File: src/rtl/bfp_scale_ctrl_pkg.sv
// Shared FSM state encoding and default scaling target for the BFP scale controller.
package bfp_scale_ctrl_pkg;

  typedef enum logic [1:0] {
    IDLE   = 2'd0,
    ACCUM  = 2'd1,
    DRAIN  = 2'd2,
    REPORT = 2'd3
  } state_e;

  localparam int TARGET_IDX_DEF = 15;

endpackage

File: src/rtl/bfp_scale_ctrl_mag_detect.sv
// Leading-sign detector: index of the highest bit that differs from the sign bit.
// Combinational; zero and -1 both map to index 0.
module mag_detect_v2 #(
  parameter int WIDTH = 23,
  parameter int IDX_W = $clog2(WIDTH)
) (
  input  logic [WIDTH-1:0] data_i,
  output logic [IDX_W-1:0] idx_o
);

  always_comb begin
    idx_o = '0;
    for (int i = 0; i < WIDTH - 1; i++) begin
      if (data_i[i] != data_i[WIDTH-1]) idx_o = IDX_W'(i);
    end
  end

endmodule

File: src/rtl/bfp_scale_ctrl.sv
// Per-frame max leading-sign tracker producing a right-shift for the next FFT stage; report 2 cycles
// after the last accept, in_ready low until the report is taken. BFP_EXP_ACC_EN enables blk_exp accumulation.
module bfp_scale_ctrl
  import bfp_scale_ctrl_pkg::*;
#(
  parameter int WIDTH      = 23,
  parameter int FRAME_LEN  = 512,
  parameter int TARGET_IDX = TARGET_IDX_DEF,
  parameter int EXP_W      = 8
) (
  input  logic                     clk,
  input  logic                     rst_n,
  input  logic                     frame_clr,
  input  logic                     in_valid,
  output logic                     in_ready,
  input  logic [WIDTH-1:0]         in_data,
  output logic                     scale_valid,
  input  logic                     scale_ready,
  output logic [$clog2(WIDTH)-1:0] scale_shift,
  output logic [$clog2(WIDTH)-1:0] max_idx,
  output logic [EXP_W-1:0]         blk_exp
);

  localparam int IDX_W = $clog2(WIDTH);
  localparam int CNT_W = $clog2(FRAME_LEN);
  localparam logic [IDX_W-1:0] TGT  = IDX_W'(TARGET_IDX);
  localparam logic [CNT_W-1:0] LAST = CNT_W'(FRAME_LEN - 1);

  state_e           state_q, state_d;
  logic [CNT_W-1:0] cnt_q, cnt_d;
  logic [IDX_W-1:0] max_q, max_d, max_nxt;
  logic             pipe_vld_q, pipe_vld_d;
  logic [IDX_W-1:0] pipe_idx_q, pipe_idx_d;
  logic [IDX_W-1:0] shift_q, shift_d;
  logic [IDX_W-1:0] maxo_q, maxo_d;
  logic [IDX_W-1:0] det_idx;
  logic             accept, hs;

  mag_detect_v2 #(.WIDTH(WIDTH), .IDX_W(IDX_W)) u_mag (
    .data_i (in_data),
    .idx_o  (det_idx)
  );

  assign in_ready    = (state_q == IDLE) || (state_q == ACCUM);
  assign scale_valid = (state_q == REPORT);
  assign accept      = in_valid && in_ready;
  assign hs          = scale_valid && scale_ready;
  assign scale_shift = shift_q;
  assign max_idx     = maxo_q;

  // Max including the index still in the pipe, so DRAIN sees the last sample.
  assign max_nxt = (pipe_vld_q && (pipe_idx_q > max_q)) ? pipe_idx_q : max_q;

  always_comb begin
    state_d    = state_q;
    cnt_d      = cnt_q;
    max_d      = max_nxt;
    pipe_vld_d = accept;
    pipe_idx_d = accept ? det_idx : pipe_idx_q;
    shift_d    = shift_q;
    maxo_d     = maxo_q;

    case (state_q)
      IDLE: begin
        if (accept) begin
          state_d = ACCUM;
          max_d   = '0;
        end
      end
      ACCUM:  if (accept && (cnt_q == LAST)) state_d = DRAIN;
      DRAIN: begin
        state_d = REPORT;
        maxo_d  = max_nxt;
        shift_d = (max_nxt > TGT) ? (max_nxt - TGT) : '0;
      end
      REPORT: if (hs) state_d = IDLE;
      default: state_d = IDLE;
    endcase

    if (accept) cnt_d = (cnt_q == LAST) ? '0 : cnt_q + 1'b1;

    if (frame_clr) begin
      state_d    = IDLE;
      cnt_d      = '0;
      max_d      = '0;
      pipe_vld_d = 1'b0;
      shift_d    = shift_q;
      maxo_d     = maxo_q;
    end
  end

  always_ff @(posedge clk or negedge rst_n) begin
    if (!rst_n) begin
      state_q    <= IDLE;
      cnt_q      <= '0;
      max_q      <= '0;
      pipe_vld_q <= 1'b0;
      pipe_idx_q <= '0;
      shift_q    <= '0;
      maxo_q     <= '0;
    end else begin
      state_q    <= state_d;
      cnt_q      <= cnt_d;
      max_q      <= max_d;
      pipe_vld_q <= pipe_vld_d;
      pipe_idx_q <= pipe_idx_d;
      shift_q    <= shift_d;
      maxo_q     <= maxo_d;
    end
  end

`ifdef BFP_EXP_ACC_EN
  logic [EXP_W-1:0] exp_q;
  logic [EXP_W:0]   exp_sum;

  assign exp_sum = {1'b0, exp_q} + (EXP_W + 1)'(shift_q);

  always_ff @(posedge clk or negedge rst_n) begin
    if (!rst_n) begin
      exp_q <= '0;
    end else if (hs && !frame_clr) begin
      exp_q <= exp_sum[EXP_W] ? '1 : exp_sum[EXP_W-1:0];
    end
  end

  assign blk_exp = exp_q;
`else
  assign blk_exp = '0;
`endif

endmodule

File: config.mk
export PLATFORM = asap7
export DESIGN_NAME = bfp_scale_ctrl
export DESIGN_NICKNAME = d
export VERILOG_FILES = /design/src/rtl/bfp_scale_ctrl_pkg.sv /design/src/rtl/bfp_scale_ctrl_mag_detect.sv /design/src/rtl/bfp_scale_ctrl.sv
export SDC_FILE = /design/constraint.sdc
export NUM_CORES = 1
export LEC_CHECK = 0
export BUFFER_PORTS_ARGS = -buffer_cell BUFx2_ASAP7_75t_R
export CORE_UTILIZATION = 35
export CORNER = TC
export DETAILED_ROUTE_END_ITERATION = 16
export PLACE_DENSITY = 0.54
export REMOVE_ABC_BUFFERS = 1
export SLEW_MARGIN = 30
export SYNTH_ARGS = -nofsm -noshare
export SYNTH_HDL_FRONTEND = slang
export SYNTH_HIERARCHICAL = 1
export SYNTH_MINIMUM_KEEP_SIZE = 0
export SYNTH_SLANG_ARGS = --single-unit
File: constraint.sdc
# times in ps, capacitances in fF
create_clock -name clk -period 270 [get_ports clk]
set_clock_uncertainty 5 [all_clocks]
set_input_delay 40.5 -clock clk [delete_from_list [all_inputs] [get_ports clk]]
set_output_delay 40.5 -clock clk [all_outputs]
set_load 5 [all_outputs]
==> results.ini, run 1 <==
[placement]
place_area_um2=40.8
port_buffers=38
pre_cts_slack_ps=-33.0
dp.cells=425
hpwl_um=476
gp_congestion=0.521

[setup_path]
critPathMaxFanout=6
arrival_ps=328
start_kind=register
cp-startpoint=max_q[2]
r2r-start=max_q[2]
worst-setup-path-type=register to register
worst-endpoint-required_ps=300
end_kind=register

[global_routing]
grt_max_degree=33
grt_pass1_vias=2431
gr-usage-all-layers_pct=5.59
grt_pass1_wl_um=1020
grt.overflow.total=0

[die]
coreArea_um2=90.3
pin_count=48
die-area_um2=134
die_w_um=11.6
fp-row-count=35
start_util_pct=35.7
die_h_um=11.6

[layout]
antennaDiodeCount=0
final_cell_mix=BUFx2, BUFx3, INVx1, DFFASRHQNx1, TIEHIx1
num-nets-final=398
regArea_um2=12.1
area_growth_pct=31.4
fillers=532
final_common_cell=BUFx2
final_cells=440
multi_input_area_um2=17.1
drive_above_1_share_pct=33.5
fin_area_um2=42.3

[drt]
drc=0
first_pass_iters=2
drt_iter0_drc=70
wl_m3_um=287
drt.antenna.violating_nets=0
num_vias=2641
wire_per_inst_um=1.37
viasPerCell=6.00
wirelength_m2_um=243
wl_m4_um=44
finalWirelength_um=602

[yosys]
synthAdderAreaFrac_pct=0
ys_ff_latch=32
synth_cells=256
synth-xor-area-share_pct=1.99
yosysUniqueCellTypes=36
syn_area_um2=32.2
syn_avg_cell_area_um2=0.126
synth_compound_area_share_pct=22.8
synth_warnings=33
synth_seq_area_share_pct=37.6
synth_comb_area_leader=simple AND/OR/NAND/NOR gates
synth-simple-area-share_pct=28.2

[timing]
worst_pin_slew_ps=151
slew_viol_final=0
hold_violations=0
rsz0062_at_grt=yes
setup_viol=16
holdWs_ps=0.274
max_freq_mhz=3360
finalCritPeriodShare_pct=110
slew_headroom_pct=52.9
layout_setup_ws_ps=-28.0
fin_crit_ps=298

[outcome]
violations=setup timing
outcome=complete, but fails checks

[run]
cap_violations=0

[cts]
cts_buffers=5
htreeDepth=2
root_buffer=BUFx2
clk_pin_slew_worst_paths_ps=29
clock_latency_ps=52
clock-sinks=32
clock_path_buffers=2
cts_tree=built

[power]
peakVddDrop_v=0.00183
p_per_area_nw_per_um2=6630
p_leak_nw=31.8
p_total_mw=0.280

[worst_hold_path]
min_path_type=input port to async pin

==> area by class of cell <==
| class | count | area share [%] |
|---|---|---|
| Inverter | 38 | 4.06 |
| Clock buffer | 7 | 1.69 |
| Tie cell | 40 | 4.13 |
| Multi-Input combinational cell | 169 | 40.3 |
| Timing Repair Buffer | 84 | 16.3 |
| Sequential cell | 32 | 28.7 |
| Tap cell | 70 | 4.82 |
==> registers in the layout (all words and copies together), names as in the netlist <==
| register | count |
|---|---|
| state_q | 2 |
| max_idx | 5 |
| scale_shift | 5 |
| pipe_idx_q | 5 |
| pipe_vld_q | 1 |
| max_q | 5 |
| cnt_q | 9 |
==> synthesized netlist by cell type <==
| library cell | instances | area share (%) |
|---|---|---|
| AND2x2 | 3 | 0.81 |
| AND2x4 | 1 | 0.45 |
| AND3x1 | 29 | 7.9 |
| AND4x1 | 1 | 0.32 |
| AO21x1 | 30 | 8.1 |
| AO21x2 | 1 | 0.32 |
| AO221x1 | 1 | 0.45 |
| AO222x2 | 1 | 0.54 |
| AO22x1 | 8 | 3.3 |
| AO22x2 | 1 | 0.45 |
| AO31x2 | 1 | 0.72 |
| AO32x1 | 4 | 1.4 |
| AOI21x1 | 4 | 1.4 |
| BUFx2 | 11 | 2.5 |
| BUFx3 | 2 | 0.54 |
| BUFx4f | 1 | 0.36 |
| BUFx6f | 1 | 0.45 |
| DFFASRHQNx1 | 32 | 38 |
| INVx1 | 35 | 4.8 |
| INVx2 | 3 | 0.54 |
| NAND2x1 | 11 | 3.0 |
| NAND2x2 | 2 | 0.90 |
| NAND3x1 | 4 | 2.0 |
| NOR2x1 | 21 | 5.7 |
| OA211x2 | 3 | 1.1 |
| OA21x2 | 8 | 2.5 |
| OA222x2 | 1 | 0.54 |
| OAI21x1 | 5 | 1.8 |
| OR2x2 | 2 | 0.54 |
| OR3x1 | 17 | 4.6 |
| OR4x1 | 4 | 1.3 |
| OR5x1 | 2 | 0.72 |
| TIEHIx1 | 1 | 0.14 |
| TIELOx1 | 1 | 0.14 |
| XNOR2x2 | 1 | 0.50 |
| XOR2x2 | 3 | 1.5 |
==> timing repair <==
action | in CTS | in global routing
hold buffers | 1 | 0
setup endpoints to repair | 16 | 16
pin swaps | 13 | 7
gates resized for setup | 2 | 1
hold endpoints to repair | 2 | 0
setup buffers | 6 | 1
==> critical path, stage by stage (launching register included) <==
cell	delay (ps)
DFFASRHQNx1	80
OA222x2	41
AO222x2	51
AND3x1	21
AO21x1	27
XOR2x2	35
AO22x2	21
==> per-layer routing <==
layer	up-vias	global-route usage (%)	part of all wire, %
M7	-	0	0
M6	0	0	0
M5	0	2.05	4.3
M4	33	2.22	7.3
M3	116	11.1	48
M2	1430	12.1	40
M1	1062	-	-
==> cell families (layout without fill, tap and decap cells) <==
logic type / after synthesis / in the layout
other: 2 / 40
AO/OA/AOI/OAI: 68 / 68
XOR/XNOR: 4 / 4
AND/OR/NAND/NOR: 97 / 97
buffers and inverters: 53 / 129
flip-flops: 32 / 32
==> metrics by stage <==
stage               TNS [ps]  util, %
CTS                     -263     46.7
floorplan               -305        -
finish                  -274     46.9
global route            -408     46.9
global placement        -334     45.2
detailed placement      -348     45.2
==> power by group <==
part           total (mW)  leakage (nW)  switching, mW  internal, mW
Clock              0.0895         0.819         0.0460        0.0435
Sequential         0.0991          4.95        0.00372        0.0953
Combinational      0.0919          26.1         0.0485        0.0434
Total               0.280          31.8         0.0982         0.182
==> path summary, 6_finish.rpt <==
| kind | end | slack (ps) | cells past startpoint |
|---|---|---|---|
| min | max_idx[3] | 0.3 | 1 |
| max in group asynchronous | cnt_q[0] | 219 | 1 |
| min reg2reg | scale_shift[3] | 62 | 2 |
| max | scale_shift[1] | -28 | 6 |
| max reg2reg | scale_shift[1] | -28 | 6 |
| min in group clk | cnt_q[1] | 11 | 3 |
No activity file was read; power rests on OpenSTA's default activity.
==> run 2, diff against run 1 <==
SYNTH_HIERARCHICAL = unset   (was 1)
SYNTH_MINIMUM_KEEP_SIZE = unset   (was 0)
==> run 2 against run 1 <==
  * The flow finishes with violations (hold timing, setup timing)
  * Clock power is 1% lower
  * Cell area is 0.10% lower
  * Hold slack worse by 1.7 ps
  * Combinational power is 18% higher
  * Global-route usage is 0.19 points lower
  * Synthesized cell count is 2.0% lower
  * Sequential cell count stayed put
  * Sequential share of layout area hardly changed
  * Critical endpoint is now scale_shift[3]
  * Largest power group is now combinational cells
==> results.ini, run 2 <==
[outcome]
outcome=complete, but fails checks  ; unchanged
violations=hold timing, setup timing  ; was setup timing

[layout]
area_growth_pct=30.9  ; was 31.4%
regArea_um2=12.1  ; unchanged
multi_input_area_um2=17.7  ; was 17.1 µm²
final_cell_mix=BUFx2, BUFx3, INVx1, DFFASRHQNx1, TIEHIx1  ; unchanged
final_common_cell=BUFx2  ; unchanged
regMostFlops=cnt_q  ; unchanged
drive_above_1_share_pct=37.7  ; was 33.5%
fillers=506  ; was 532
largest_reg_flops=9  ; unchanged
finish.utilization_pct=46.8  ; was 46.9%
num-nets-final=388  ; was 398
antennaDiodeCount=0  ; unchanged
final_cells=431  ; was 440

[die]
die_w_um=11.6  ; about the same
die_h_um=11.6  ; about the same
pin_count=48  ; unchanged
fp-row-count=35  ; unchanged
coreArea_um2=90.3  ; unchanged
start_util_pct=35.8  ; was 35.7%
die-area_um2=135  ; was 134 µm²

[yosys]
yosys-top-cells-count=INVx1, DFFASRHQNx1, NAND2x1, AO21x1, AND3x1  ; was INVx1, DFFASRHQNx1, AO21x1, AND3x1, NOR2x1
syn_area_um2=32.3  ; was 32.2 µm²
yosysTopAreaCell=DFFASRHQNx1  ; unchanged
synth_warnings=1  ; was 33
synth-xor-area-share_pct=5.96  ; was 1.99%
synth_comb_area_leader=simple AND/OR/NAND/NOR gates  ; unchanged
synth_compound_area_share_pct=22.6  ; was 22.8%
synth_seq_area_share_pct=37.5  ; was 37.6%
synthAdderAreaFrac_pct=0  ; unchanged
synth_area_leaders=DFFASRHQNx1, NAND2x1, AO21x1  ; was DFFASRHQNx1, AO21x1, AND3x1
ys_ff_latch=32  ; unchanged
async_reset_ff_share_pct=100  ; unchanged
synth_top_area_share_pct=37.5  ; was 37.6%
yosysUniqueCellTypes=31  ; was 36
ys.flop_type=DFFASRHQNx1  ; unchanged
syn_avg_cell_area_um2=0.129  ; was 0.126 µm²
synth_cells=251  ; was 256
post-synth-top-count-cell=INVx1  ; unchanged
synth-simple-area-share_pct=26.0  ; was 28.2%

[drt]
drt.antenna.violating_nets=0  ; unchanged
wire_per_inst_um=1.34  ; was 1.37 µm
viasPerCell=5.69  ; was 6.00
num_vias=2454  ; was 2641
drc=0  ; unchanged
first_pass_iters=4  ; was 2
finalWirelength_um=576  ; was 602 µm
drt_iter0_drc=39  ; was 70

[placement]
dp.cells=417  ; was 425
port_buffers=38  ; unchanged
gp_congestion=0.540  ; was 0.521
hpwl_um=476  ; about the same
pre_cts_slack_ps=-50.3  ; was -33.0 ps

[cts]
clock_path_buffers=2  ; unchanged
root_buffer=BUFx2  ; unchanged
cts_tree=built  ; unchanged
clock_latency_ps=52  ; about the same
clock-sinks=32  ; unchanged
clk_pin_slew_worst_paths_ps=34  ; was 29 ps
cts_buffers=5  ; unchanged
htreeDepth=2  ; unchanged

[global_routing]
grt_pass1_wl_um=979  ; was 1020 µm
grt_pass1_vias=2394  ; was 2431
gr-usage-all-layers_pct=5.39  ; was 5.59%
grt_max_degree=33  ; unchanged
grt.overflow.total=0  ; unchanged

[power]
p_leak_nw=32.3  ; was 31.8 nW
p_total_mw=0.302  ; was 0.280 mW
peakVddDrop_v=0.00251  ; was 0.00183 V
p_per_area_nw_per_um2=7150  ; was 6630 nW/µm²

[timing]
worst_pin_slew_ps=140  ; was 151 ps
layout_setup_ws_ps=-34.4  ; was -28.0 ps
max_freq_mhz=3280  ; was 3360 MHz
fin_crit_ps=304  ; was 298 ps
slew_headroom_pct=56.2  ; was 52.9%
setup_viol=16  ; unchanged
finalCritPeriodShare_pct=113  ; was 110%
hold_violations=7  ; was 0
rsz0062_at_grt=yes  ; unchanged
holdWs_ps=-1.47  ; was 0.274 ps
slew_viol_final=0  ; unchanged

[setup_path]
cp-startpoint=pipe_idx_q[0]  ; was max_q[2]
r2r_cells=7  ; was 6
r2r-start=pipe_idx_q[0]  ; was max_q[2]
reg2reg_slack_ps=-34  ; was -28 ps
start_kind=register  ; unchanged
reg2reg_to=scale_shift[3]  ; was scale_shift[1]
arrival_ps=334  ; was 328 ps
end_kind=register  ; unchanged
worst-endpoint-required_ps=299  ; was 300 ps
critPathMaxFanout=5  ; was 6
worst-setup-path-type=register to register  ; unchanged

[worst_hold_path]
min_path_type=input port to async pin  ; unchanged

[run]
cap_violations=0  ; unchanged

==> run 2: cell types whose count changed after synthesis, sizes merged, moves of 5 or more <==
| cell | change |
|---|---|
| OA211 | +8 |
| AND2 | +6 |
| NAND2 | +9 |
| NOR2 | -7 |
| XNOR2 | +5 |
| AO21 | -10 |
| AND3 | -11 |
==> run 2: worst max path at each step <==
stage	to	depth (start not counted)	slack, ps
after global routing	scale_shift[3]	7	-44
after detailed placement	state_q[1]	7	-50
final	scale_shift[3]	7	-34
after global placement	state_q[1]	7	-47
after CTS	scale_shift[3]	7	-34
after floorplan	state_q[1]	7	-106
==> run 2: final cells by class <==
class / count / area share (%)
Tap cell: 70 / 4.83
Sequential cell: 32 / 28.7
Clock buffer: 6 / 1.34
Clock inverter: 2 / 0.379
Inverter: 35 / 3.62
Multi-Input combinational cell: 169 / 42.0
Tie cell: 40 / 4.14
Timing Repair Buffer: 77 / 15.0
==> run 2: cells by family (layout without fill, tap and decap cells) <==
family	count (synthesis)	count (layout)
flip-flops	32	32
AO/OA/AOI/OAI	64	64
AND/OR/NAND/NOR	93	93
other	2	40
XOR/XNOR	12	12
buffers and inverters	48	120
==> run 2: power by group <==
group,switching [mW],internal [mW],leakage (nW)
registers,0.00583,0.0997,4.95
logic,0.0560,0.0525,26.5
clock network,0.0507,0.0376,0.827
==> run 2: metal layers <==
| metal | track usage, % | wire length [µm] |
|---|---|---|
| M7 | 0 | 0 |
| M4 | 2.16 | 44 |
| M3 | 10.7 | 280 |
| M6 | 0 | 0 |
| M2 | 11.7 | 230 |
| M5 | 1.87 | 21 |
==> run 2: timing repair <==
item / 4_1_cts / 5_1_grt
pin swaps: 11 / 5
setup buffers: 4 / 2
hold buffers: 0 / 0
gates cloned: 0 / 0
endpoints found under the setup margin: 16 / 16
gates resized for setup: 3 / 1
==> run 2: worst max-delay path, stage by stage, from the launching register on <==
cell	delay (ps)
DFFASRHQNx1	76
NOR2x1	18
OA211x2	38
AOI211x1	36
AOI21x1	27
OA21x2	31
XOR2x2	33
AO22x1	21
==> run 2: metrics by stage <==
step	area, µm²	hold WS, ps	setup TNS (ps)
2_1_floorplan	33.0	14.3	-572
3_3_place_gp	40.8	63.0	-257
3_5_place_dp	40.8	63.6	-301
4_1_cts	42.0	1.33	-339
5_1_grt	42.3	2.01	-473
6_report	42.3	-1.47	-324
==> run 3, diff against run 2 <==
==> constraint.sdc (replaced) <==
# times in ps, capacitances in fF
create_clock -name clk -period 270 [get_ports clk]
set_clock_uncertainty 5 [all_clocks]
set_input_delay 54 -clock clk [delete_from_list [all_inputs] [get_ports clk]]
set_output_delay 54 -clock clk [all_outputs]
set_load 5 [all_outputs]
==> run 3 against run 2 <==
  * The run ends with setup timing unresolved
  * Global-route usage up 0.28 points
  * Combinational power about the same
  * Cell area up 1.3%
  * Sequential power about the same
  * Critical path depth unchanged
  * Clock-buffer cell count up 1
  * Critical endpoint is now scale_shift[2]
==> results.ini, run 3 (synthesis results as in run 2) <==
[layout]
drive_above_1_share_pct=38.9  ; was 37.7%
regMostFlops=cnt_q  ; unchanged
final_cell_mix=BUFx2, BUFx3, INVx1, DFFASRHQNx1, TIEHIx1  ; unchanged
regArea_um2=12.1  ; unchanged
antennaDiodeCount=0  ; unchanged
area_growth_pct=32.6  ; was 30.9%
largest_reg_flops=9  ; unchanged
finish.utilization_pct=47.4  ; was 46.8%
multi_input_area_um2=17.7  ; unchanged
fillers=500  ; was 506
num-nets-final=395  ; was 388

[setup_path]
worst-setup-path-type=register to register  ; unchanged
r2r-start=pipe_idx_q[0]  ; unchanged
arrival_ps=329  ; was 334 ps
r2r_cells=7  ; unchanged
start_kind=register  ; unchanged
reg2reg_slack_ps=-30  ; was -34 ps
reg2reg_to=scale_shift[2]  ; was scale_shift[3]
end_kind=register  ; unchanged
worst-endpoint-required_ps=300  ; was 299 ps
critPathMaxFanout=5  ; unchanged

[timing]
rsz0062_at_grt=yes  ; unchanged
max_freq_mhz=3340  ; was 3280 MHz
setup-tns-final_ps=-337  ; was -324 ps
layout_setup_ws_ps=-29.6  ; was -34.4 ps
worst_pin_slew_ps=139  ; was 140 ps
fin_crit_ps=300  ; was 304 ps
setup_viol=16  ; unchanged
slew_headroom_pct=56.7  ; was 56.2%
finalCritPeriodShare_pct=111  ; was 113%
hold_violations=0  ; was 7
slew_viol_final=0  ; unchanged

[global_routing]
grt_max_degree=33  ; unchanged
grt_pass1_wl_um=1040  ; was 979 µm
grt_pass1_vias=2491  ; was 2394
gr-usage-all-layers_pct=5.67  ; was 5.39%
grt.overflow.total=0  ; unchanged

[worst_hold_path]
min_path_type=input port to async pin  ; unchanged

[placement]
hpwl_um=492  ; was 476 µm
port_buffers=38  ; unchanged
gp_congestion=0.528  ; was 0.540
pre_cts_slack_ps=-56.9  ; was -50.3 ps

[run]
cap_violations=0  ; unchanged

[die]
coreArea_um2=90.3  ; unchanged
fp-row-count=35  ; unchanged
die_w_um=11.6  ; unchanged
die_h_um=11.6  ; unchanged
start_util_pct=35.8  ; unchanged
pin_count=48  ; unchanged
die-area_um2=135  ; unchanged

[drt]
viasPerCell=5.80  ; was 5.69
drc=0  ; unchanged
finalWirelength_um=599  ; was 576 µm
drt.antenna.violating_nets=0  ; unchanged
first_pass_iters=4  ; unchanged
wire_per_inst_um=1.37  ; was 1.34 µm
drt_iter0_drc=52  ; was 39
num_vias=2539  ; was 2454

[power]
p_leak_nw=33.3  ; was 32.3 nW
peakVddDrop_v=0.00196  ; was 0.00251 V
p_per_area_nw_per_um2=7080  ; was 7150 nW/µm²

[cts]
cts_buffers=5  ; unchanged
cts_tree=built  ; unchanged
clock-sinks=32  ; unchanged
clk_pin_slew_worst_paths_ps=32  ; was 34 ps
clock_latency_ps=51  ; was 52 ps
clock_path_buffers=2  ; unchanged
root_buffer=BUFx2  ; unchanged
htreeDepth=2  ; unchanged

[outcome]
outcome=complete, but fails checks  ; unchanged
violations=setup timing  ; was hold timing, setup timing

run 3: power by group:
part | total (mW) | leakage [nW] | internal (mW) | switching (mW)
combinational | 0.110 | 27.6 | 0.0531 | 0.0564
clock | 0.0882 | 0.793 | 0.0394 | 0.0488
sequential | 0.106 | 4.95 | 0.0998 | 0.00585
run 3: worst max-delay path, cell delays in order, from the launching register on:
cell,delay [ps]
DFFASRHQNx1,78
INVx1,15
AO21x1,22
AOI211x1,38
AO21x2,47
OA211x2,41
NOR2x1,12
AO32x1,24
run 3: worst max-delay path by stage:
stage | start | end | slack [ps] | depth (start not counted)
global placement | in_valid | state_q[1] | -54 | 8
floorplan | state_q[1] | state_q[1] | -106 | 7
detailed placement | in_valid | state_q[1] | -57 | 8
CTS | pipe_idx_q[0] | max_idx[1] | -31 | 8
global route | pipe_idx_q[0] | max_idx[1] | -38 | 8
finish | pipe_idx_q[0] | scale_shift[2] | -30 | 7
run 3: layout make-up:
class / count / area share (%)
multi-input combinational: 169 / 41.4
clock inverter: 1 / 0.170
tie: 40 / 4.08
inverter: 35 / 3.61
timing repair buffer: 84 / 16.1
clock buffer: 7 / 1.50
sequential: 32 / 28.3
tap: 70 / 4.77
run 3: repair_timing:
item                                    4_1_cts  5_1_grt
gates cloned                                  0        0
endpoints found under the setup margin       16       16
setup buffers                                 5        2
pin swaps                                    10        8
gates resized for setup                       1        5
hold buffers                                  0        0
run 3: through the flow:
stage	hold WS (ps)	cell area, µm²	power [mW]	std cells
floorplan	27.8	33.0	0.177	276
global placement	63.0	41.3	0.215	423
detailed placement	63.8	41.3	0.216	423
CTS	16.2	42.5	0.304	436
global route	16.2	42.8	0.315	438
finish	14.6	42.8	0.303	438
run 3: routing by layer:
layer | part of all wire, % | wire length, µm | vias up | GRT usage [%]
M7 | 0 | 0 | - | 0
M6 | 0 | 0 | 0 | 0
M5 | 4.0 | 24 | 0 | 2.11
M4 | 6.8 | 41 | 29 | 2.10
M3 | 50 | 298 | 90 | 11.5
M2 | 39 | 234 | 1372 | 12.1
M1 | - | - | 1048 | -
